--- config.mk ---
export PLATFORM = ihp-sg13g2
export DESIGN_NAME = adc_spi_reader_flat
export DESIGN_NICKNAME = d
export VERILOG_FILES = /design/src/rtl/adc_spi_reader_pkg.sv /design/src/rtl/adc_spi_reader_if.sv /design/src/rtl/adc_spi_reader_sclk_gen.sv /design/src/rtl/adc_spi_reader.sv /design/src/flat_wrapper.sv
export SDC_FILE = /design/constraint.sdc
export NUM_CORES = 1
export LEC_CHECK = 0
export ABC_CLOCK_PERIOD_IN_PS = 1200
export BUFFER_PORTS_ARGS = -buffer_cell sg13g2_buf_2
export CORE_MARGIN = 20
export CORE_UTILIZATION = 52
export CTS_CLUSTER_DIAMETER = 60
export DETAILED_ROUTE_END_ITERATION = 8
export GPL_ROUTABILITY_DRIVEN = 1
export PLACE_DENSITY = 0.86
export SYNTH_ARGS = -nofsm -noshare
export SYNTH_HDL_FRONTEND = slang
export SYNTH_SLANG_ARGS = --single-unit
--- constraint.sdc ---
create_clock -name clk -period 1.2 [get_ports clk]
set_input_delay 0.12 -clock clk [delete_from_list [all_inputs] [get_ports clk]]
set_output_delay 0.12 -clock clk [all_outputs]
set_load 0.05 [all_outputs]
--- src/rtl/adc_spi_reader_pkg.sv ---
// Shared defaults, sclk strobe bundle and width helper for the ADC SPI reader slice.
// Parameters that size counters go through min1_clog2 so a degenerate value still yields a 1-bit vector.
package adc_spi_reader_pkg;

   localparam int ADC_WIDTH_DEFAULT     = 12;
   localparam int LEAD_BITS_DEFAULT     = 3;
   localparam int CLK_DIV_DEFAULT       = 4;
   localparam int SAMPLE_PERIOD_DEFAULT = 1000;

   typedef struct packed {
      logic rise;
      logic fall;
   } sclk_edge_t;

   function automatic int min1_clog2(input int value);
      return (value <= 2) ? 1 : $clog2(value);
   endfunction

endpackage

--- src/rtl/adc_spi_reader_if.sv ---
// ADC pin bundle plus the published sample/strobe pair.
// The master side is the reader; the slave side is the ADC and downstream consumer.
interface adc_spi_reader_if
   import adc_spi_reader_pkg::*;
#(
   parameter int ADC_WIDTH = ADC_WIDTH_DEFAULT
);

   logic                 adc_cs_n;
   logic                 adc_sclk;
   logic                 adc_miso;
   logic [ADC_WIDTH-1:0] adc_value;
   logic                 adc_value_change;

   modport master (
      output adc_cs_n,
      output adc_sclk,
      input  adc_miso,
      output adc_value,
      output adc_value_change
   );

   modport slave (
      input  adc_cs_n,
      input  adc_sclk,
      output adc_miso,
      input  adc_value,
      input  adc_value_change
   );

endinterface

--- src/rtl/adc_spi_reader_sclk_gen.sv ---
// Serial clock divider: registered sclk toggling every CLK_DIV clk cycles while enabled,
// with combinational rise/fall strobes marking the clk edge that drives each sclk transition.
module adc_sclk_gen
   import adc_spi_reader_pkg::*;
#(
   parameter int CLK_DIV = CLK_DIV_DEFAULT
)
(
   input  logic       clk,
   input  logic       rst_n,
   input  logic       enable,
   output logic       sclk,
   output sclk_edge_t edges
);

   localparam int               DIV_W    = min1_clog2(CLK_DIV);
   localparam logic [DIV_W-1:0] DIV_LAST = DIV_W'(CLK_DIV - 1);

   logic [DIV_W-1:0] div_cnt;
   logic             half_done;

   assign half_done  = enable && (div_cnt == DIV_LAST);
   assign edges.rise = half_done && !sclk;
   assign edges.fall = half_done && sclk;

   // Dropping enable parks sclk low and rearms the divider for the next frame.
   always_ff @(posedge clk or negedge rst_n) begin
      if (!rst_n) begin
         div_cnt <= '0;
         sclk    <= 1'b0;
      end else if (!enable) begin
         div_cnt <= '0;
         sclk    <= 1'b0;
      end else if (half_done) begin
         div_cnt <= '0;
         sclk    <= ~sclk;
      end else begin
         div_cnt <= div_cnt + 1'b1;
      end
   end

endmodule

--- src/rtl/adc_spi_reader.sv ---
// Read-only SPI mode-0 ADC front end: idles SAMPLE_PERIOD cycles, clocks one frame of
// LEAD_BITS + ADC_WIDTH bits and publishes the sample with a toggling change strobe.
module adc_spi_reader
   import adc_spi_reader_pkg::*;
#(
   parameter int ADC_WIDTH     = ADC_WIDTH_DEFAULT,
   parameter int LEAD_BITS     = LEAD_BITS_DEFAULT,
   parameter int CLK_DIV       = CLK_DIV_DEFAULT,
   parameter int SAMPLE_PERIOD = SAMPLE_PERIOD_DEFAULT
)
(
   input logic              clk,
   input logic              rst_n,
   adc_spi_reader_if.master bus
);

   localparam int FRAME_BITS = LEAD_BITS + ADC_WIDTH;
   localparam int BIT_W      = $clog2(FRAME_BITS + 1);
   localparam int TIMER_W    = min1_clog2(SAMPLE_PERIOD);

   localparam logic [BIT_W-1:0]   LAST_BIT   = BIT_W'(FRAME_BITS - 1);
   localparam logic [TIMER_W-1:0] TIMER_LAST = TIMER_W'(SAMPLE_PERIOD - 1);

   localparam logic [1:0] ST_IDLE  = 2'd0;
   localparam logic [1:0] ST_SETUP = 2'd1;
   localparam logic [1:0] ST_SHIFT = 2'd2;

   logic [1:0]           state;
   logic [TIMER_W-1:0]   timer;
   logic [BIT_W-1:0]     fall_cnt;
   logic [ADC_WIDTH-1:0] shift_reg;
   logic [ADC_WIDTH-1:0] value_q;
   logic                 cs_n_q;
   logic                 change_q;
   logic                 sclk;
   logic                 frame_done;
   sclk_edge_t           sclk_edges;

   adc_sclk_gen #(
      .CLK_DIV (CLK_DIV)
   ) u_sclk_gen (
      .clk    (clk),
      .rst_n  (rst_n),
      .enable (state != ST_IDLE),
      .sclk   (sclk),
      .edges  (sclk_edges)
   );

   assign frame_done = (state == ST_SHIFT) && sclk_edges.fall && (fall_cnt == LAST_BIT);

   // Frame sequencer; the sample is only committed on the final falling sclk, so aborted frames vanish.
   always_ff @(posedge clk or negedge rst_n) begin
      if (!rst_n) begin
         state    <= ST_IDLE;
         timer    <= '0;
         fall_cnt <= '0;
         cs_n_q   <= 1'b1;
         value_q  <= '0;
         change_q <= 1'b0;
      end else begin
         case (state)
            ST_IDLE: begin
               if (timer == TIMER_LAST) begin
                  state    <= ST_SETUP;
                  cs_n_q   <= 1'b0;
                  timer    <= '0;
                  fall_cnt <= '0;
               end else begin
                  timer <= timer + 1'b1;
               end
            end
            ST_SETUP: begin
               if (sclk_edges.rise) begin
                  state <= ST_SHIFT;
               end
            end
            ST_SHIFT: begin
               if (frame_done) begin
                  state    <= ST_IDLE;
                  cs_n_q   <= 1'b1;
                  value_q  <= shift_reg;
                  change_q <= ~change_q;
                  timer    <= '0;
               end else if (sclk_edges.fall) begin
                  fall_cnt <= fall_cnt + 1'b1;
               end
            end
            default: begin
               state <= ST_IDLE;
            end
         endcase
      end
   end

   // Lead bits fall off the top of the register, leaving only the last ADC_WIDTH captures.
   always_ff @(posedge clk or negedge rst_n) begin
      if (!rst_n) begin
         shift_reg <= '0;
      end else if (sclk_edges.rise) begin
         shift_reg <= {shift_reg[ADC_WIDTH-2:0], bus.adc_miso};
      end
   end

   assign bus.adc_cs_n         = cs_n_q;
   assign bus.adc_sclk         = sclk;
   assign bus.adc_value        = value_q;
   assign bus.adc_value_change = change_q;

endmodule

--- src/flat_wrapper.sv ---
// flat-port wrapper written by rule: the top's interface ports become plain ports
module adc_spi_reader_flat import adc_spi_reader_pkg::*;
#(
   parameter int ADC_WIDTH     = ADC_WIDTH_DEFAULT,
   parameter int LEAD_BITS     = LEAD_BITS_DEFAULT,
   parameter int CLK_DIV       = CLK_DIV_DEFAULT,
   parameter int SAMPLE_PERIOD = SAMPLE_PERIOD_DEFAULT
)
  (clk, rst_n, bus_adc_cs_n, bus_adc_sclk, bus_adc_miso, bus_adc_value, bus_adc_value_change);
  adc_spi_reader_if #(.ADC_WIDTH(ADC_WIDTH)) bus_i ();
  input logic clk;
  input logic rst_n;
  output wire logic [$bits(bus_i.adc_cs_n)-1:0] bus_adc_cs_n;
  output wire logic [$bits(bus_i.adc_sclk)-1:0] bus_adc_sclk;
  input wire logic [$bits(bus_i.adc_miso)-1:0] bus_adc_miso;
  output wire logic [$bits(bus_i.adc_value)-1:0] bus_adc_value;
  output wire logic [$bits(bus_i.adc_value_change)-1:0] bus_adc_value_change;
  assign bus_adc_cs_n = bus_i.adc_cs_n;
  assign bus_adc_sclk = bus_i.adc_sclk;
  assign bus_i.adc_miso = bus_adc_miso;
  assign bus_adc_value = bus_i.adc_value;
  assign bus_adc_value_change = bus_i.adc_value_change;
  adc_spi_reader #(.ADC_WIDTH(ADC_WIDTH), .LEAD_BITS(LEAD_BITS), .CLK_DIV(CLK_DIV), .SAMPLE_PERIOD(SAMPLE_PERIOD)) u_core (.clk(clk), .rst_n(rst_n), .bus(bus_i));
endmodule
==> run metrics, run 1 <==
Clock Skew=around 0.0082 ns; max-fanout violation count=0; # fillers=around 320; syn nets=165; Seq/Total Area, Yosys=a little over 60%; Crit path arrival time=between 1 and 1.5 ns; antenna-violating nets left=0; GR Util All Layers=under 10%; Routed WL=approximately 5700 um; detailed-route DRC error count=0; Vias/cell=6.41; Slew Viols, Final=0; Switching Share=around 13%; Crit Path Max Fanout=6; internal power=between 0.002 and 0.0025 W; Critical Path Start Type=register; Cell Area, Synth=roughly 3500 um^2; Post-Place Worst Slack=-0.0524 ns; R2R setup slack=between 0.07 and 0.08 ns; drt first pass iters=4; Die ar.=15,000 um^2; CTS tree=built; TritonCTS Buffers=9; Chip Width=about 120 um; cell count after synthesis=roughly 160; share of layout cells above drive strength 1=between 20% and 30%; die height=between 100 and 150 um; worst r2r src=u_core.u_sclk_gen.div_cnt[0]; Root Buffer=buf_4; # hold bufs at CTS=0; Hold Crit Class=in -> reg; row count=21; Final Power=roughly 0.0027 W; RR Endpoint=u_core.bus.adc_value[2]; gpl congestion=around 0.50; tightest hold margin=roughly 0.087 ns; global-route wire length before repair=~9000 um; Post-synth top flop=dfrbpq_1; Hold Crit Start=bus_adc_miso; DRT iter0 DRCs=66; leakage=~170 nW; Worst setup EP type=register; post-DP HPWL=about 4200 um; Final nets=~220; final worst setup slack=around 0.074 ns; Design Area, Final=between 4000 and 5000 um^2; Final period util=between 90% and 100%; worst setup path class=reg -> reg; clk sinks=45; # port buffers=17; status=complete, no violations; WL Metal4=220 um; max-capacitance violation count=0; Area Overhead vs Synth=15.0%; Metal3 wire len=2230 um; peak supply drop=between 0.006 and 0.007 V; Worst-Margin Slew=around 0.20 ns; core footprint=around 6500 um^2; grt total ovfl=0; Sw Pwr=0.000346 W; Placement Cell Area=~3800 um^2; final setup violation count=0; largest net degree at the start of global routing=9; Worst-Skew Late Latency=0.23 ns; R2R cell count=6; wl on Metal2=between 3000 and 4000 um; clock-pin slew on the worst setup and hold paths=around 0.050 ns; power share of the combinational group=1.0%; clock share of power=24.1%; clk buf depth=2; Avg WL per Cell=between 20 and 30 um; vias in the first global route=between 1k and 1.5k; mean post-synth cell area=21.9 um^2; power per cell area=657 nW/um^2; Flop pwr share=around 75%; Final Hold Viols=0; Critical Path RT=roughly 1.3 ns; ant diodes=0; Initial Util=54.4%; hold path depth=2; # IOs=18; Slew headroom=roughly 92%; Peak Freq=approximately 0.9 GHz; tap cells=0; Ys Warns=1; via count=~1.4k; Cell variety after synth=25; H-tree levels=3; Worst Hold End=u_core.shift_reg[0]; fin util=roughly 63%; initial antenna violation count=0; Period minus WS final=roughly 1.1 ns; #FFs+latches synth=45
==> power groups by stage <==
stage             logic (W)  clock network (W)  registers, W
3_5_place_dp      0.0000266                  0       0.00203
5_1_grt           0.0000292           0.000715       0.00200
6_report          0.0000264           0.000647       0.00201
3_3_place_gp      0.0000252                  0       0.00203
4_1_cts           0.0000269           0.000658       0.00201
2_1_floorplan  0.0000000167                  0       0.00204
==> critical path, cell delays in order, from the launching register on <==
cell and delay (ns):
dfrbpq_1 0.24, nand3_1 0.10, buf_4 0.10, nor4_2 0.11, buf_2 0.13, buf_2 0.14, mux2_1 0.19
==> stage by stage <==
stage	TNS [ns]	instances
final	0	218
after global routing	-0.0306	218
after CTS	0	217
after detailed placement	-0.168	198
after global placement	0	198
after floorplan	0	162
==> cell type report <==
cell class / count / area (um^2) / area share, %
Multi-Input combinational cell: 110 / 1310 / 32.1
Inverter: 5 / 27.2 / 0.667
Timing Repair Buffer: 42 / 361 / 8.85
Clock buffer: 13 / 160 / 3.91
Sequential cell: 45 / 2210 / 54.1
Clock inverter: 3 / 16.3 / 0.400
==> routing by layer <==
| layer | share of wire [%] | track usage (%) |
|---|---|---|
| Metal5 | 0 | 0 |
| Metal2 | 57 | 14.4 |
| Metal4 | 3.9 | 0.433 |
| Metal3 | 39 | 7.27 |
==> worst max-delay path by stage <==
stage	start	to	slack [ns]	depth (start not counted)
after global routing	u_core.fall_cnt[1]	u_core.timer[4]	-0.03	6
after global placement	u_core.state[0]	u_core.bus.adc_value[0]	0.06	4
after floorplan	u_core.u_sclk_gen.sclk	u_core.bus.adc_value[0]	0.006	4
final	u_core.u_sclk_gen.div_cnt[0]	u_core.bus.adc_value[2]	0.07	6
after CTS	u_core.u_sclk_gen.div_cnt[0]	u_core.bus.adc_value[8]	0.04	6
after detailed placement	u_core.u_sclk_gen.div_cnt[0]	u_core.bus.adc_value[2]	-0.05	4
==> synthesized netlist by cell type (3+ instances only) <==
library cell / count / area (um^2)
dfrbpq_1: 45 / 2200
mux2_1: 19 / 345
o21ai_1: 19 / 172
nand2_1: 11 / 79.8
nor2_1: 11 / 79.8
a21oi_1: 8 / 72.6
nand3_1: 8 / 72.6
or3_1: 6 / 76.2
inv_1: 5 / 27.2
mux2_2: 5 / 99.8
xor2_1: 5 / 72.6
and2_1: 3 / 27.2
nand2b_1: 3 / 27.2
==> logic make-up (layout without fill, tap and decap cells) <==
| logic type | after synthesis | after routing | synth area share, % |
|---|---|---|---|
| XOR/XNOR | 6 | 6 | 2.46 |
| flip-flops | 45 | 45 | 62.1 |
| multiplexers | 24 | 24 | 12.5 |
| AO/OA/AOI/OAI | 29 | 29 | 7.57 |
| AND/OR/NAND/NOR | 51 | 51 | 13.7 |
| buffers and inverters | 7 | 63 | 1.64 |
==> placed cells by master, fill, tap and decap left out, types with 2 or more instances in the layout <==
cell type	instances
nand2_1	11
mux2_2	5
buf_4	10
nand3_1	8
a21oi_1	8
and2_1	2
nor2_2	2
nor4_2	3
dfrbpq_1	44
nand2b_1	3
xor2_1	5
mux2_1	19
or3_1	6
buf_1	18
buf_2	27
o21ai_1	19
inv_1	8
nor2_1	11
==> timing repair <==
action,in CTS,in global routing
resized for setup,1,6
setup buffers,3,1
setup endpoints to repair,9,18
pin swaps,2,1
Note: power is estimated with default switching activity, not from simulation.
==> run 2, diff against run 1 <==
--- a/config.mk
+++ b/config.mk
@@ -6,13 +6,14 @@
 export NUM_CORES = 1
 export LEC_CHECK = 0
 export ABC_CLOCK_PERIOD_IN_PS = 1200
-export BUFFER_PORTS_ARGS = -buffer_cell sg13g2_buf_2
 export CORE_MARGIN = 20
-export CORE_UTILIZATION = 52
+export CORE_UTILIZATION = 54
 export CTS_CLUSTER_DIAMETER = 60
 export DETAILED_ROUTE_END_ITERATION = 8
+export DONT_BUFFER_PORTS = 1
 export GPL_ROUTABILITY_DRIVEN = 1
-export PLACE_DENSITY = 0.86
+export PLACE_DENSITY = 0.85
+export SKIP_CTS_REPAIR_TIMING = 1
 export SYNTH_ARGS = -nofsm -noshare
 export SYNTH_HDL_FRONTEND = slang
 export SYNTH_SLANG_ARGS = --single-unit
==> run 2 against run 1 <==
The flow now finishes with violations (max-fanout violations); global-route usage increased by 0.15 points; largest cell class unchanged; flip-flop and latch count unchanged; final cell count decreased by 11%; core utilization increased by 1.5 points; design area decreased by 4.2%.
==> run metrics, run 2 (synthesis gave the netlist of run 1 again) <==
Root Buffer=buf_4; max-capacitance violation count=0 (unchanged); TritonCTS Buffers=9 (unchanged); row count=20 (-4.8%); H-tree levels=3 (unchanged); Slew Viols, Final=0 (unchanged); R2R setup slack=0.04 ns (-0.04 ns); commonest non-fill, non-tap cell in the layout=dfrbpq_1; Worst-Margin Slew=0.652 ns (+0.449 ns); drt first pass iters=4 (unchanged); wl on Metal2=3080 um (-4.7%); peak supply drop=0.00356 V (-43%); hold path depth=1 (-1); largest incremental delay on the critical path=0.24 ns (about the same); Finished Layout Cells=195 (-11%); core footprint=6100 um^2 (-6.4%); Design Area, Final=3910 um^2 (-4.2%); Multi-input gate area=1310 um^2 (+0.14%); Peak Freq=0.859 GHz (-3.2%); Metal3 wire len=2180 um (-2.4%); Crit Path Max Fanout=5 (-1); Hold Crit Start=u_core.timer[8]; failing checks=max-fanout violations; Slew headroom=74.0% (-18 points); Critical Path Start Type=register; Vias/cell=6.65 (+3.7%); crit-path cells=nand4_1 > nor4_2 > and2_1 > inv_1 > a21oi_1; Die ar.=14,700 um^2 (-2.5%); Avg WL per Cell=28.0 um (+7.3%); clk sinks=45 (unchanged); R2R cell count=5 (-1); Post-Place Worst Slack=0.0294 ns (+0.0818 ns); Final Hold Viols=0 (unchanged); Initial Util=58.2% (+3.7 points); Critical Path RT=1.29 ns (about the same); post-DP HPWL=3810 um (-9.6%); WP buf/inv=1 (-2); power per cell area=688 nW/um^2 (+4.7%); initial antenna violation count=0 (unchanged); worst r2r src=u_core.timer[6]; WL Metal4=196 um (-11%); setup tns final=0 ns (unchanged); Slowest cell on crit path=nand4_1; clock-pin slew on the worst setup and hold paths=0.05 ns (about the same); global-route wire length before repair=8450 um (-6.3%); grt total ovfl=0 (unchanged); # fillers=301 (-4.7%); tap cells=0 (unchanged); critical path's top delay family=simple AND/OR/NAND/NOR gates; Worst-Skew Late Latency=0.23 ns (about the same); Worst setup EP type=register; # port buffers=0 (-17); share of layout cells above drive strength 1=14.4% (-9.0 points); Chip Width=121 um (-1.3%); final worst setup slack=0.0363 ns (-0.0378 ns); via count=1,297 (-7.2%); ant diodes=0 (unchanged); Placement Cell Area=3620 um^2 (-5.5%); antenna-violating nets left=0 (unchanged); detailed-route DRC error count=0 (unchanged); gpl congestion=0.457 (-8.8%); Final nets=193 (-11%); most frequent cells in the layout=dfrbpq_1, mux2_1, o21ai_1; fin util=64.1% (+1.5 points); Period minus WS final=1.16 ns (+0.0378 ns); RR Endpoint=u_core.bus.adc_cs_n; Routed WL=5460 um (-4.0%); status=finished, violations left; vias in the first global route=1,349 (-7.2%); # IOs=18 (unchanged); largest net degree at the start of global routing=46 (+37); final setup violation count=0 (unchanged); Worst Hold End=u_core.timer[8]; max-fanout violation count=2 (+2); GR Util All Layers=5.43% (+0.15 points); die height=121 um (-1.3%); leakage=155 nW (-11%); worst setup path class=reg -> reg; CTS tree=built; DRT iter0 DRCs=92 (+39%); Final period util=97.0% (+3.1 points); clk buf depth=2 (unchanged); Area Overhead vs Synth=10.2%; dpl cells=174 (-12%); Seq. cell area=2210 um^2 (about the same); Clock Skew=0.0105 ns (+0.00228 ns); Hold Crit Class=reg -> reg; Crit path arrival time=1.26 ns (+0.03 ns)
## run 2: cell count changes in the layout (fill, tap and decap cells not counted)
cell	delta
nor2_1	-1
dlygate4sd3_1	+4
buf_2	-24
and2_2	-1
dfrbpq_1	-1
buf_1	-3
nor2_2	+1
dfrbpq_2	+1
and2_1	+1
## run 2: per-layer routing
metal	GRT usage [%]	part of all wire [%]	vias up
Metal4	0.0661	3.6	0
Metal5	0	0	-
Metal3	8.28	40	36
Metal2	14.1	56	589
Metal1	-	-	672
## run 2: report_power, final
group | switching, W | internal [W]
clock | 0.000334 | 0.000321
sequential | 0 | 0.00201
combinational | 0.0000186 | 0.00000706
total | 0.000353 | 0.00234
## run 2: metrics by stage
stage               power, W  hold WS [ns]
floorplan            0.00204         0.217
global placement     0.00204         0.242
detailed placement   0.00204         0.240
CTS                  0.00268      -0.00770
global route         0.00277         0.324
finish               0.00269         0.310
## run 2: worst max path at each step
stage / from / cells past startpoint / end / slack, ns
3_3_place_gp: u_core.state[1] / 4 / u_core.bus.adc_value[6] / 0.11
4_1_cts: u_core.fall_cnt[3] / 5 / u_core.timer[7] / -0.01
6_report: u_core.timer[6] / 5 / u_core.bus.adc_cs_n / 0.04
3_5_place_dp: u_core.fall_cnt[3] / 5 / u_core.timer[9] / 0.03
5_1_grt: u_core.timer[6] / 5 / u_core.bus.adc_cs_n / -0.03
2_1_floorplan: u_core.u_sclk_gen.sclk / 4 / u_core.bus.adc_value[0] / 0.006
## run 2: cell type report
| type | count | area share, % |
|---|---|---|
| clock buffer | 13 | 4.09 |
| clock inverter | 3 | 0.418 |
| inverter | 5 | 0.696 |
| multi-input combinational | 110 | 33.5 |
| sequential | 45 | 56.5 |
| timing repair buffer | 19 | 4.78 |
==> run 3, diff against run 2 <==
--- a/config.mk
+++ b/config.mk
@@ -12,6 +12,7 @@
 export DETAILED_ROUTE_END_ITERATION = 8
 export DONT_BUFFER_PORTS = 1
 export GPL_ROUTABILITY_DRIVEN = 1
+export GPL_TIMING_DRIVEN = 0
 export PLACE_DENSITY = 0.85
 export SKIP_CTS_REPAIR_TIMING = 1
 export SYNTH_ARGS = -nofsm -noshare
==> run 3 against run 2 <==
The flow finishes with violations (max-fanout violations, negative setup slack); core utilization up 2.6 points; non-clock buffer count up 6; maximum frequency is 7.5% lower; worst hold slack worse by 0.28 ns; clock-buffer cell count is the same; power hardly changed; critical path depth unchanged; register-to-register slack worse by 0.09 ns; first-iteration DRC count is 35% lower; final cell count increased by 3.1%; wire length grew 6.1%; clock power shrank 0.9%; critical endpoint is now u_core.bus.adc_value[0].
==> run metrics, run 3 (synthesis gave the netlist of run 1 again) <==
Chip Width=121 um (unchanged); grt total ovfl=0 (unchanged); Final Hold Viols=0 (unchanged); Vias/cell=6.62 (-0.52%); RSZ-0062 raised after global routing=yes; ant diodes=0 (unchanged); Metal3 wire len=2400 um (+10%); tap cells=0 (unchanged); WL Metal4=96 um (-51%); max-fanout violation count=2 (unchanged); TritonCTS Buffers=9 (unchanged); Switching Share=13.0% (-0.15 points); gpl congestion=0.457 (about the same); Die ar.=14,700 um^2 (unchanged); Slew headroom=82.6% (+8.6 points); internal power=0.00234 W (+0.17%); via count=1,330 (+2.5%); Crit Path Max Fanout=8 (+3); die height=121 um (unchanged); row count=20 (unchanged); Area Overhead vs Synth=14.7%; dpl cells=166 (-4.6%); DRT iter0 DRCs=60 (-35%); clock share of power=24.1% (-0.2 points); Final period util=105% (+7.8 points); max-capacitance violation count=0 (unchanged); most frequent cells in the layout=dfrbpq_1, mux2_1, o21ai_1; drt first pass iters=4 (unchanged); clk sinks=45 (unchanged); vias in the first global route=1,300 (-3.6%); H-tree levels=3 (unchanged); final setup violation count=13 (+13); GR Util All Layers=5.12% (-0.31 points); core footprint=6100 um^2 (unchanged); Final nets=199 (+3.1%); Critical Path RT=1.29 ns (about the same); wl on Metal2=3300 um (+6.9%); Avg WL per Cell=28.8 um (+2.9%); # IOs=18 (unchanged); # port buffers=0 (unchanged); Root Buffer=buf_4; Crit path arrival time=1.35 ns (+0.09 ns); Post-Place Worst Slack=-0.452 ns (-0.481 ns); Period minus WS final=1.26 ns (+0.0941 ns); share of layout cells above drive strength 1=17.4% (+3.1 points); Slew Viols, Final=0 (unchanged); Initial Util=58.2% (unchanged); worst setup path class=reg -> reg; Worst setup EP type=register; antenna-violating nets left=0 (unchanged); leakage=158 nW (+1.4%); clock-pin slew on the worst setup and hold paths=0.05 ns (about the same); detailed-route DRC error count=0 (unchanged); Hold Crit Class=in -> reg; Flop pwr share=74.7% (about the same); commonest non-fill, non-tap cell in the layout=dfrbpq_1; Sw Pwr=0.000349 W (-1.1%); Clock Skew=0.00822 ns (-0.00228 ns); Finished Layout Cells=201 (+3.1%); Worst-Margin Slew=0.436 ns (-0.216 ns); peak supply drop=0.00303 V (-15%); Worst-Skew Late Latency=0.23 ns (about the same); largest net degree at the start of global routing=46 (unchanged); final worst setup slack=-0.0578 ns (-0.0941 ns); post-DP HPWL=3640 um (-4.6%); power share of the combinational group=1.2% (+0.2 points); clk buf depth=2 (unchanged); CTS tree=built; initial antenna violation count=0 (unchanged); Peak Freq=0.795 GHz (-7.5%); failing checks=max-fanout violations, negative setup slack; global-route wire length before repair=8210 um (-2.8%); Routed WL=5790 um (+6.1%); power per cell area=661 nW/um^2 (-4.0%); status=finished, violations left; Critical Path Start Type=register
==> run 3: cell types whose count changed in the layout (fill, tap and decap cells not counted), sizes merged <==
cell and delta:
buf +3, dlygate4sd3 +3
==> run 3: stage by stage <==
| stage | utilization [%] | setup TNS (ns) | cell area [um^2] | hold WS (ns) | total power [W] |
|---|---|---|---|---|---|
| after floorplan | - | 0 | 3550 | 0.217 | 0.00204 |
| after global routing | 66.8 | -1.28 | 4070 | 0.00521 | 0.00275 |
| after CTS | 61.6 | -6.52 | 3750 | 0.00637 | 0.00267 |
| after detailed placement | 58.7 | -6.41 | 3580 | 0.244 | 0.00204 |
| final | 66.8 | -0.287 | 4070 | 0.0318 | 0.00269 |
| after global placement | 58.2 | -2.48 | 3550 | 0.247 | 0.00204 |
==> run 3: path summary, 6_finish.rpt <==
check	start	end	slack, ns	cells after the start
min in group asynchronous	rst_n	u_core.timer[8]	0.39	1
max in group asynchronous	rst_n	u_core.bus.adc_value[6]	0.41	1
min	bus_adc_miso	u_core.shift_reg[0]	0.03	1
max reg2reg	u_core.u_sclk_gen.sclk	u_core.bus.adc_value[0]	-0.06	5
max	u_core.u_sclk_gen.sclk	u_core.bus.adc_value[0]	-0.06	5
min reg2reg	u_core.u_sclk_gen.div_cnt[0]	u_core.u_sclk_gen.div_cnt[0]	0.31	1
==> run 3: critical path, stage by stage, from the launching register on <==
cell	delay [ns]
dfrbpq_2	0.29
nand3_1	0.18
nor4_2	0.26
buf_8	0.15
buf_16	0.08
mux2_1	0.18
==> run 3: power by group through the flow <==
stage | clock network (W) | registers, W | logic (W)
finish | 0.000649 | 0.00201 | 0.0000323
global route | 0.000712 | 0.00200 | 0.0000347
CTS | 0.000662 | 0.00201 | 0.0000000171
detailed placement | 0 | 0.00204 | 0.0000000171
global placement | 0 | 0.00204 | 0.0000000167
floorplan | 0 | 0.00204 | 0.0000000167
==> run 3: area by class of cell <==
type	instances	area, um^2
inverters	5	27.2
plain buffers	2	32.7
clock buffers	13	160
multi-input cells	110	1310
clock inverters	3	16.3
repair buffers	23	312
fillers	251	2030
flip-flops and latches	45	2210
==> run 3: per-layer routing <==
metal	GRT usage [%]	share of wire, %	vias up
Metal1	-	-	688
Metal2	13.4	57	620
Metal3	7.76	41	22
Metal4	0	1.7	0
Metal5	0	0	-
